**config.mk**
```make
export PLATFORM = ihp-sg13g2
export DESIGN_NAME = scan_decoder_flat
export DESIGN_NICKNAME = d
export VERILOG_FILES = /design/src/rtl/scan_decoder_if.sv /design/src/rtl/scan_decoder.sv /design/src/flat_wrapper.sv
export SDC_FILE = /design/constraint.sdc
export NUM_CORES = 1
export LEC_CHECK = 0
export ABC_AREA = 1
export ABC_CLOCK_PERIOD_IN_PS = 1450
export BUFFER_PORTS_ARGS = -buffer_cell sg13g2_buf_2
export CAP_MARGIN = 5
export CORE_MARGIN = 17
export CORE_UTILIZATION = 25
export DETAILED_ROUTE_END_ITERATION = 10
export HOLD_SLACK_MARGIN = 0.05
export SKIP_CTS_REPAIR_TIMING = 1
export SLEW_MARGIN = 20
export SYNTH_ARGS = -nofsm -noshare
export SYNTH_HDL_FRONTEND = slang
export SYNTH_SLANG_ARGS = --single-unit
export TNS_END_PERCENT = 10
```
**constraint.sdc**
```tcl
create_clock -name clk -period 1.45 [get_ports clk]
set_input_delay 0.29 -clock clk [delete_from_list [all_inputs] [get_ports clk]]
set_output_delay 0.29 -clock clk [all_outputs]
set_load 0.005 [all_outputs]
```
**src/rtl/scan_decoder_if.sv**
```systemverilog
// Bundled control inputs and registered one-hot outputs of the scan decoder.
// The master side drives mode/select/timing and observes out/idx/valid/wrap.
interface scan_decoder_if #(
  parameter int SEL_W   = 3,
  parameter int DWELL_W = 8
);
  localparam int OUT_W = 2 ** SEL_W;

  logic               en;
  logic               mode;
  logic               load;
  logic [SEL_W-1:0]   sel;
  logic [DWELL_W-1:0] dwell;
  logic [SEL_W-1:0]   scan_lim;
  logic [OUT_W-1:0]   out;
  logic [SEL_W-1:0]   idx;
  logic               valid;
  logic               wrap;

  modport master (
    output en, mode, load, sel, dwell, scan_lim,
    input  out, idx, valid, wrap
  );

  modport slave (
    input  en, mode, load, sel, dwell, scan_lim,
    output out, idx, valid, wrap
  );
endinterface

```
**src/rtl/scan_decoder.sv**
```systemverilog
// Registered one-hot decoder with a held direct-select mode and a scan mode
// that walks 0..scan_lim, spending dwell+1 cycles on each position.
//
//   state  | meaning
//   IDLE   | outputs off, idx retained
//   DIRECT | idx shows the last loaded sel
//   SCAN   | idx advances every dwell+1 cycles, wrapping after scan_lim
module scan_decoder #(
  parameter int SEL_W   = 3,
  parameter int DWELL_W = 8
) (
  input  logic           clk,
  input  logic           rst_n,
  scan_decoder_if.slave  bus
);
  localparam int OUT_W = 2 ** SEL_W;

  typedef enum logic [1:0] {
    IDLE   = 2'd0,
    DIRECT = 2'd1,
    SCAN   = 2'd2
  } state_t;

  state_t             state_q, state_d;
  logic [SEL_W-1:0]   idx_q, idx_d;
  logic [DWELL_W-1:0] cnt_q, cnt_d;
  logic [OUT_W-1:0]   out_q, out_d;
  logic               valid_q, valid_d;
  logic               wrap_q, wrap_d;

  always_ff @(posedge clk) begin
    if (!rst_n) begin
      state_q <= IDLE;
      idx_q   <= '0;
      cnt_q   <= '0;
      out_q   <= '0;
      valid_q <= 1'b0;
      wrap_q  <= 1'b0;
    end else begin
      state_q <= state_d;
      idx_q   <= idx_d;
      cnt_q   <= cnt_d;
      out_q   <= out_d;
      valid_q <= valid_d;
      wrap_q  <= wrap_d;
    end
  end

  always_comb begin
    state_d = state_q;
    idx_d   = idx_q;
    cnt_d   = cnt_q;
    wrap_d  = 1'b0;

    if (!bus.en) begin
      state_d = IDLE;
      cnt_d   = '0;
    end else begin
      case (state_q)
        IDLE: begin
          if (bus.mode) begin
            state_d = SCAN;
            idx_d   = bus.load ? bus.sel : '0;
            cnt_d   = '0;
          end else if (bus.load) begin
            state_d = DIRECT;
            idx_d   = bus.sel;
            cnt_d   = '0;
          end
        end

        DIRECT: begin
          if (bus.load) idx_d = bus.sel;
          if (bus.mode) begin
            state_d = SCAN;
            cnt_d   = '0;
          end
        end

        SCAN: begin
          if (!bus.mode) begin
            state_d = DIRECT;
            cnt_d   = '0;
            if (bus.load) idx_d = bus.sel;
          end else if (bus.load) begin
            idx_d = bus.sel;
            cnt_d = '0;
          end else if (cnt_q >= bus.dwell) begin
            // >= keeps the counter bounded if dwell is lowered below cnt live
            cnt_d = '0;
            if (idx_q >= bus.scan_lim) begin
              idx_d  = '0;
              wrap_d = 1'b1;
            end else begin
              idx_d = idx_q + {{(SEL_W-1){1'b0}}, 1'b1};
            end
          end else begin
            cnt_d = cnt_q + {{(DWELL_W-1){1'b0}}, 1'b1};
          end
        end

        default: begin
          state_d = IDLE;
          cnt_d   = '0;
        end
      endcase
    end

    valid_d = (state_d != IDLE);
    out_d   = '0;
    if (valid_d) out_d[idx_d] = 1'b1;
  end

  assign bus.out   = out_q;
  assign bus.idx   = idx_q;
  assign bus.valid = valid_q;
  assign bus.wrap  = wrap_q;
endmodule
```
**src/flat_wrapper.sv**
```systemverilog
// flat-port wrapper written by rule: the top's interface ports become plain ports
module scan_decoder_flat 
#(
  parameter int SEL_W   = 3,
  parameter int DWELL_W = 8
)
  (clk, rst_n, bus_en, bus_mode, bus_load, bus_sel, bus_dwell, bus_scan_lim, bus_out, bus_idx, bus_valid, bus_wrap);
  scan_decoder_if #(.SEL_W(SEL_W), .DWELL_W(DWELL_W)) bus_i ();
  input  logic clk;
  input  logic rst_n;
  input wire logic [$bits(bus_i.en)-1:0] bus_en;
  input wire logic [$bits(bus_i.mode)-1:0] bus_mode;
  input wire logic [$bits(bus_i.load)-1:0] bus_load;
  input wire logic [$bits(bus_i.sel)-1:0] bus_sel;
  input wire logic [$bits(bus_i.dwell)-1:0] bus_dwell;
  input wire logic [$bits(bus_i.scan_lim)-1:0] bus_scan_lim;
  output wire logic [$bits(bus_i.out)-1:0] bus_out;
  output wire logic [$bits(bus_i.idx)-1:0] bus_idx;
  output wire logic [$bits(bus_i.valid)-1:0] bus_valid;
  output wire logic [$bits(bus_i.wrap)-1:0] bus_wrap;
  assign bus_i.en = bus_en;
  assign bus_i.mode = bus_mode;
  assign bus_i.load = bus_load;
  assign bus_i.sel = bus_sel;
  assign bus_i.dwell = bus_dwell;
  assign bus_i.scan_lim = bus_scan_lim;
  assign bus_out = bus_i.out;
  assign bus_idx = bus_i.idx;
  assign bus_valid = bus_i.valid;
  assign bus_wrap = bus_i.wrap;
  scan_decoder #(.SEL_W(SEL_W), .DWELL_W(DWELL_W)) u_core (.clk(clk), .rst_n(rst_n), .bus(bus_i));
endmodule
```
==> impl_metrics.toml, run 1 <==
[global_route]
antenna_violations_before_repair = 0
grt_pass1_wl_um = 7030
grt_overflow_total = 0
grt_pass1_vias = 1243
grt_max_degree = 9
grt_use_total_pct = 3.58

[routing]
wire_per_inst_um = 17.5
detailedRoute.firstIterationViolations = 33
detailroute.via_count = 1234
ant_nets = 0
drc = 0
detailedRoute.firstPassIterationCount = 4
viasPerCell = 4.73
finalWirelength_um = 4570

[clock_tree]
cts_root_buf = "buf_4"
number_of_buffers_inserted_during_clock_tree_synthesis = 5
cts_htree_levels = 2
buffer_levels_on_the_longest_clock_path = 2
worst_skew_pair.late_latency_ns = 0.19
path_clk_slew_ns = 0.05
tritoncts = "done"
cts_num_sinks = 23

[min_path]
hold_path_startpoint = "bus_mode"
hold_path.class = "in2reg"
hold_end = "u_core.state_q[0]"
whs_path_depth = 2

[critical_path]
worstReg2RegEnd = "u_core.bus.out[3]"
register_to_register_setup_slack_ns = 0.03
cp_common_cell = "nand2_2"
critical-path-slowest-cell = "dfrbpq_2"
list_of_cells_traversed_by_the_critical_path = "xnor2_1 -> nand3_1 -> nand2_2 -> nand2_2 -> nand2_2 -> nand2_2 -> nand2_2 -> nand2_2 -> xnor2_1 -> nand2_2 -> o21ai_1 -> nand2_1 -> nand2_2 -> nand2_2 -> nand2_2 -> nand2_2 -> nor2_2"
r2r-start = "u_core.cnt_q[2]"
timing.critical_path.fanout_max = 4
end_kind = "register"
worst-endpoint-arrival_ns = 1.49
worst-path-stages = 17
timing.critical_path.from_type = "register"
reg2reg_depth = 17
cp_data_required_time_ns = 1.52
crit_family = "simple AND/OR/NAND/NOR gates"
critical_path.n_buffers_inverters = 0
criticalPathCategory = "reg2reg"
max_stage_delay_ns = 0.20

[yosys]
summed_instance_area_of_the_synthesized_netlist_mm2 = 0.00245
average_instance_area_after_synthesis_um2 = 13.5
synth-seq-area-share_pct = 45.9
synth.ff_latch_count = 23
syn-instance-count = 182
yosysWarnings = 1
synth.distinct_cells = 23

[sta]
slew_of_the_pin_with_the_lowest_slew_margin_ns = 0.179
layout_min_cycle_time_ns = 1.42
fmax_mhz = 703
share_of_the_cycle_needed_by_the_critical_path_after_routing_pct = 98.1
hold_violations = 0
fin_setup_tns_ns = 0
slew_headroom_pct = 92.9
finClkSkew_ns = 0.00555
drv_fanout = 0
grt_setup_unrepaired = "yes"
slew_viol_final = 0
finalSetupViolations = 0

[final_layout]
insertedDiodeCount = 0
num-fill-cells = 634
drive_above_1_share_pct = 33.7
layout.area.seq_mm2 = 0.00114
non_filler_cell_area_final_mm2 = 0.00320
area.growth.synth_to_final_pct = 30.5
final_nets = 281
multiInputGateArea_mm2 = 0.00121
post-route-util_pct = 34.4

[floorplan]
num_rows = 25
dieWidth_um = 133
initial_util_pct = 26.4
taps = 0
design.core.area_mm2 = 0.00930
die_y_um = 133
floorplan.die_area_mm2 = 0.0177
num_io_pins = 32

[status]
run_status = "complete, no violations"

[pwr]
p_leak_nw = 391
cellPowerDensity_mw_per_mm2 = 395
max-vdd-ir-drop_mv = 5.15
total_power_mw = 1.26

[placement]
placed_area_mm2 = 0.00298
globalplace.congestion = 0.483
detailed_place_hpwl_um = 3690
port-buffer-count = 31

[job]
maxCapViolations = 0
flip-flops by register name (all words and copies together), names as in the netlist:
register	cells
u_core.bus.out	8
u_core.cnt_q	8
u_core.bus.idx	3
u_core.state_q	2
u_core.bus.valid	1
u_core.bus.wrap	1
how the worst max path moves through the flow:
stage,startpoint,to
5_1_grt,u_core.cnt_q[1],u_core.bus.out[1]
3_3_place_gp,bus_dwell[3],u_core.bus.out[6]
6_report,u_core.cnt_q[2],u_core.bus.out[3]
2_1_floorplan,bus_dwell[2],u_core.bus.out[0]
3_5_place_dp,bus_dwell[2],u_core.bus.out[4]
4_1_cts,u_core.cnt_q[2],u_core.bus.out[4]
cell usage after synthesis (all sizes together):
cell	number	area, um^2
a21oi	6	65.3
a22oi	4	43.4
and2	1	9.07
and3	1	12.7
buf	1	23.6
dfrbpq	23	1130
inv	28	163
nand2	44	367
nand2b	5	45.4
nand3	9	81.6
nand4	1	10.9
nor2	31	236
nor2b	4	43.5
nor3	12	109
o21ai	9	81.6
tiehi	1	7.26
xnor2	2	29.0
where the power goes:
| group | switching [mW] | total (mW) | internal (mW) |
|---|---|---|---|
| sequential | 0.00367 | 0.874 | 0.870 |
| combinational | 0.0721 | 0.122 | 0.0500 |
| clock | 0.138 | 0.268 | 0.129 |
| total | 0.214 | 1.26 | 1.05 |
cells by family after synthesis:
family / count (synthesis) / synth area share, %
DFF: 23 / 45.9
other: 1 / 0.296
AOI/OAI and AO/OA: 19 / 7.75
and+or+nand+nor: 108 / 37.3
xor gates and xnor gates: 2 / 1.18
buffers and inverters: 29 / 7.61
routing by layer:
metal   GRT usage [%]  vias to the layer above  wire length [um]
Metal1              -                      729                 -
Metal2           9.43                      496              2710
Metal5              0                        -                 0
Metal4              0                        0                24
Metal3           5.37                        9              1830
metrics by stage:
step,worst slack [ns],instances,hold WS [ns]
global route,-0.0792,261,0.238
detailed placement,-0.166,248,0.319
CTS,-0.0321,254,0.242
finish,0.0275,261,0.251
floorplan,0.0938,204,0.301
global placement,-0.136,248,0.317
cell type report:
class,count,share of cell area (%)
Timing Repair Buffer,52,13.8
Tie cell,23,5.21
Multi-Input combinational cell,129,37.8
Inverter,28,5.21
Clock buffer,5,2.27
Clock inverter,1,0.170
Sequential cell,23,35.5
cell usage in the layout (no fill, tap or decap), drive strengths merged:
cell and instances:
buf 57, nand2 44, nor2 31, inv 29, tiehi 23, dfrbpq 23, nor3 12, o21ai 9
nand3 9, a21oi 6, nand2b 5, a22oi 4, nor2b 4, xnor2 2, and2 1, nand4 1
and3 1
No activity file was read; power rests on OpenSTA's default activity.
==> inputs of run 2 (changes only) <==
--- a/config.mk
+++ b/config.mk
@@ -9,7 +9,6 @@
 export ABC_CLOCK_PERIOD_IN_PS = 1450
 export BUFFER_PORTS_ARGS = -buffer_cell sg13g2_buf_2
 export CAP_MARGIN = 5
-export CORE_MARGIN = 17
 export CORE_UTILIZATION = 25
 export DETAILED_ROUTE_END_ITERATION = 10
 export HOLD_SLACK_MARGIN = 0.05
==> run 2 against run 1 <==
Largest power group unchanged. Count of clock-buffer cells in the layout is the same. Sequential cell count is the same. Critical path depth is the same. Critical endpoint is now u_core.bus.out[4]. Maximum frequency grew 0.94%. Sequential power is essentially flat. Design area shrank 1.5%. Via count shrank 2.0%. First-iteration DRC count grew 120%.
==> impl_metrics.toml, run 2 (same netlist as run 1, synthesis figures left out) <==
[sta]
grt_setup_unrepaired = "yes"
finalSetupViolations = 0
slew_of_the_pin_with_the_lowest_slew_margin_ns = 0.191
hold_slack_ns = 0.251
share_of_the_cycle_needed_by_the_critical_path_after_routing_pct = 97.2
finClkSkew_ns = 0.00771
worst_slack_ns = 0.0408
slew_headroom_pct = 92.4
hold_violations = 0
fin_setup_tns_ns = 0
fmax_mhz = 710
slew_viol_final = 0
layout_min_cycle_time_ns = 1.41
drv_fanout = 0

[pwr]
combinational_power_share_pct = 9.3
share_clk_of_total_power_pct = 21.4
p_leak_nw = 388
cellPowerDensity_mw_per_mm2 = 400
total_power_mw = 1.26
power.switching_fraction_pct = 16.8
power.switching_mw = 0.212
max-vdd-ir-drop_mv = 5.00
cell_internal_pwr_mw = 1.05
power.sequential.fraction_pct = 69.3

[floorplan]
num_io_pins = 32
design.core.area_mm2 = 0.00930
floorplan.die_area_mm2 = 0.0180
die_y_um = 134
taps = 0
num_rows = 25
initial_util_pct = 26.4
dieWidth_um = 134

[clock_tree]
path_clk_slew_ns = 0.05
cts_num_sinks = 23
cts_root_buf = "buf_4"
cts_htree_levels = 2
tritoncts = "done"
number_of_buffers_inserted_during_clock_tree_synthesis = 5
buffer_levels_on_the_longest_clock_path = 2
worst_skew_pair.late_latency_ns = 0.20

[placement]
port-buffer-count = 31
placed_area_mm2 = 0.00298
globalplace.congestion = 0.484
detailed_place_hpwl_um = 3810
dpl_worst_slack_ns = -0.134

[global_route]
grt_use_total_pct = 3.68
grt_overflow_total = 0
grt_pass1_vias = 1232
grt_max_degree = 9
antenna_violations_before_repair = 0
grt_pass1_wl_um = 7240

[final_layout]
insertedDiodeCount = 0
final_nets = 277
most_frequent_standard_cell_in_the_layout_excluding_fill_and_tap_cells = "buf_2"
most_frequent_cells_in_the_layout = "buf_2, inv_1, nand2_1"
drive_above_1_share_pct = 31.9
multiInputGateArea_mm2 = 0.00118
area.growth.synth_to_final_pct = 28.5
layout.area.seq_mm2 = 0.00114
non_filler_cell_area_final_mm2 = 0.00315
num-fill-cells = 656

[routing]
wire_per_inst_um = 17.9
dr.max_layer_used = "Metal4"
drc = 0
routed-wl-metal4_um = 72
detailedRoute.firstPassIterationCount = 4
detailroute.via_count = 1209
viasPerCell = 4.70
ant_nets = 0
route.metal3.wl_um = 1880
detailedRoute.firstIterationViolations = 72
detail_route.wirelength.metal2_um = 2650
finalWirelength_um = 4610

[critical_path]
cp_data_required_time_ns = 1.52
timing.critical_path.fanout_max = 4
reg2reg_depth = 17
timing.critical_path.from_type = "register"
criticalPathCategory = "reg2reg"
register_to_register_setup_slack_ns = 0.04
worst-endpoint-arrival_ns = 1.48
end_kind = "register"

[min_path]
whs_path_depth = 2
hold_path.class = "in2reg"

[job]
maxCapViolations = 0

[status]
run_status = "complete, no violations"
-- run 2: changes by cell type in the layout (fill, tap and decap cells not counted), sizes merged --
cell | before | now
buf | 57 | 53
-- run 2: cell type report --
type	instances	area share [%]
Inverter	28	5.29
Timing Repair Buffer	48	13.3
Sequential cell	23	36.0
Clock inverter	1	0.173
Clock buffer	5	2.30
Multi-Input combinational cell	129	37.6
Tie cell	23	5.29
-- run 2: path summary, 6_finish.rpt --
kind                                       from                end
worst max register to register  u_core.cnt_q[2]  u_core.bus.out[4]
worst min register to register  u_core.cnt_q[0]    u_core.cnt_q[0]
worst max-delay path            u_core.cnt_q[2]  u_core.bus.out[4]
worst min-delay path                   bus_mode  u_core.state_q[0]
-- run 2: per-stage QoR --
| step | util, % | cells |
|---|---|---|
| after floorplan | - | 204 |
| after global placement | 32.1 | 248 |
| after detailed placement | 32.1 | 248 |
| after CTS | 32.9 | 254 |
| after global routing | 33.9 | 257 |
| final | 33.9 | 257 |
-- run 2: metal layers --
metal / track usage [%] / vias up
Metal1: - / 715
Metal2: 9.50 / 482
Metal3: 5.68 / 12
Metal4: 0 / 0
Metal5: 0 / -
-- run 2: critical path: stages, from the launching register on --
cell and delay (ns):
dfrbpq_2 0.21, xnor2_1 0.10, nand3_1 0.10, nand2_2 0.06, nand2_2 0.05, nand2_2 0.03
nand2_2 0.04, nand2_2 0.04, nand2_2 0.07, nor2b_2 0.07, nor2b_2 0.05, nand3_1 0.04
nand2_1 0.05, nand2_1 0.04, nand2_2 0.07, a21oi_2 0.11, nand2_2 0.08, nor2_1 0.06
-- run 2: power groups by stage --
stage	registers [mW]	logic [mW]	clock network, mW
after floorplan	0.884	0.0652	0
after global placement	0.884	0.109	0
after detailed placement	0.884	0.110	0
after CTS	0.872	0.110	0.283
after global routing	0.873	0.132	0.307
final	0.874	0.117	0.269
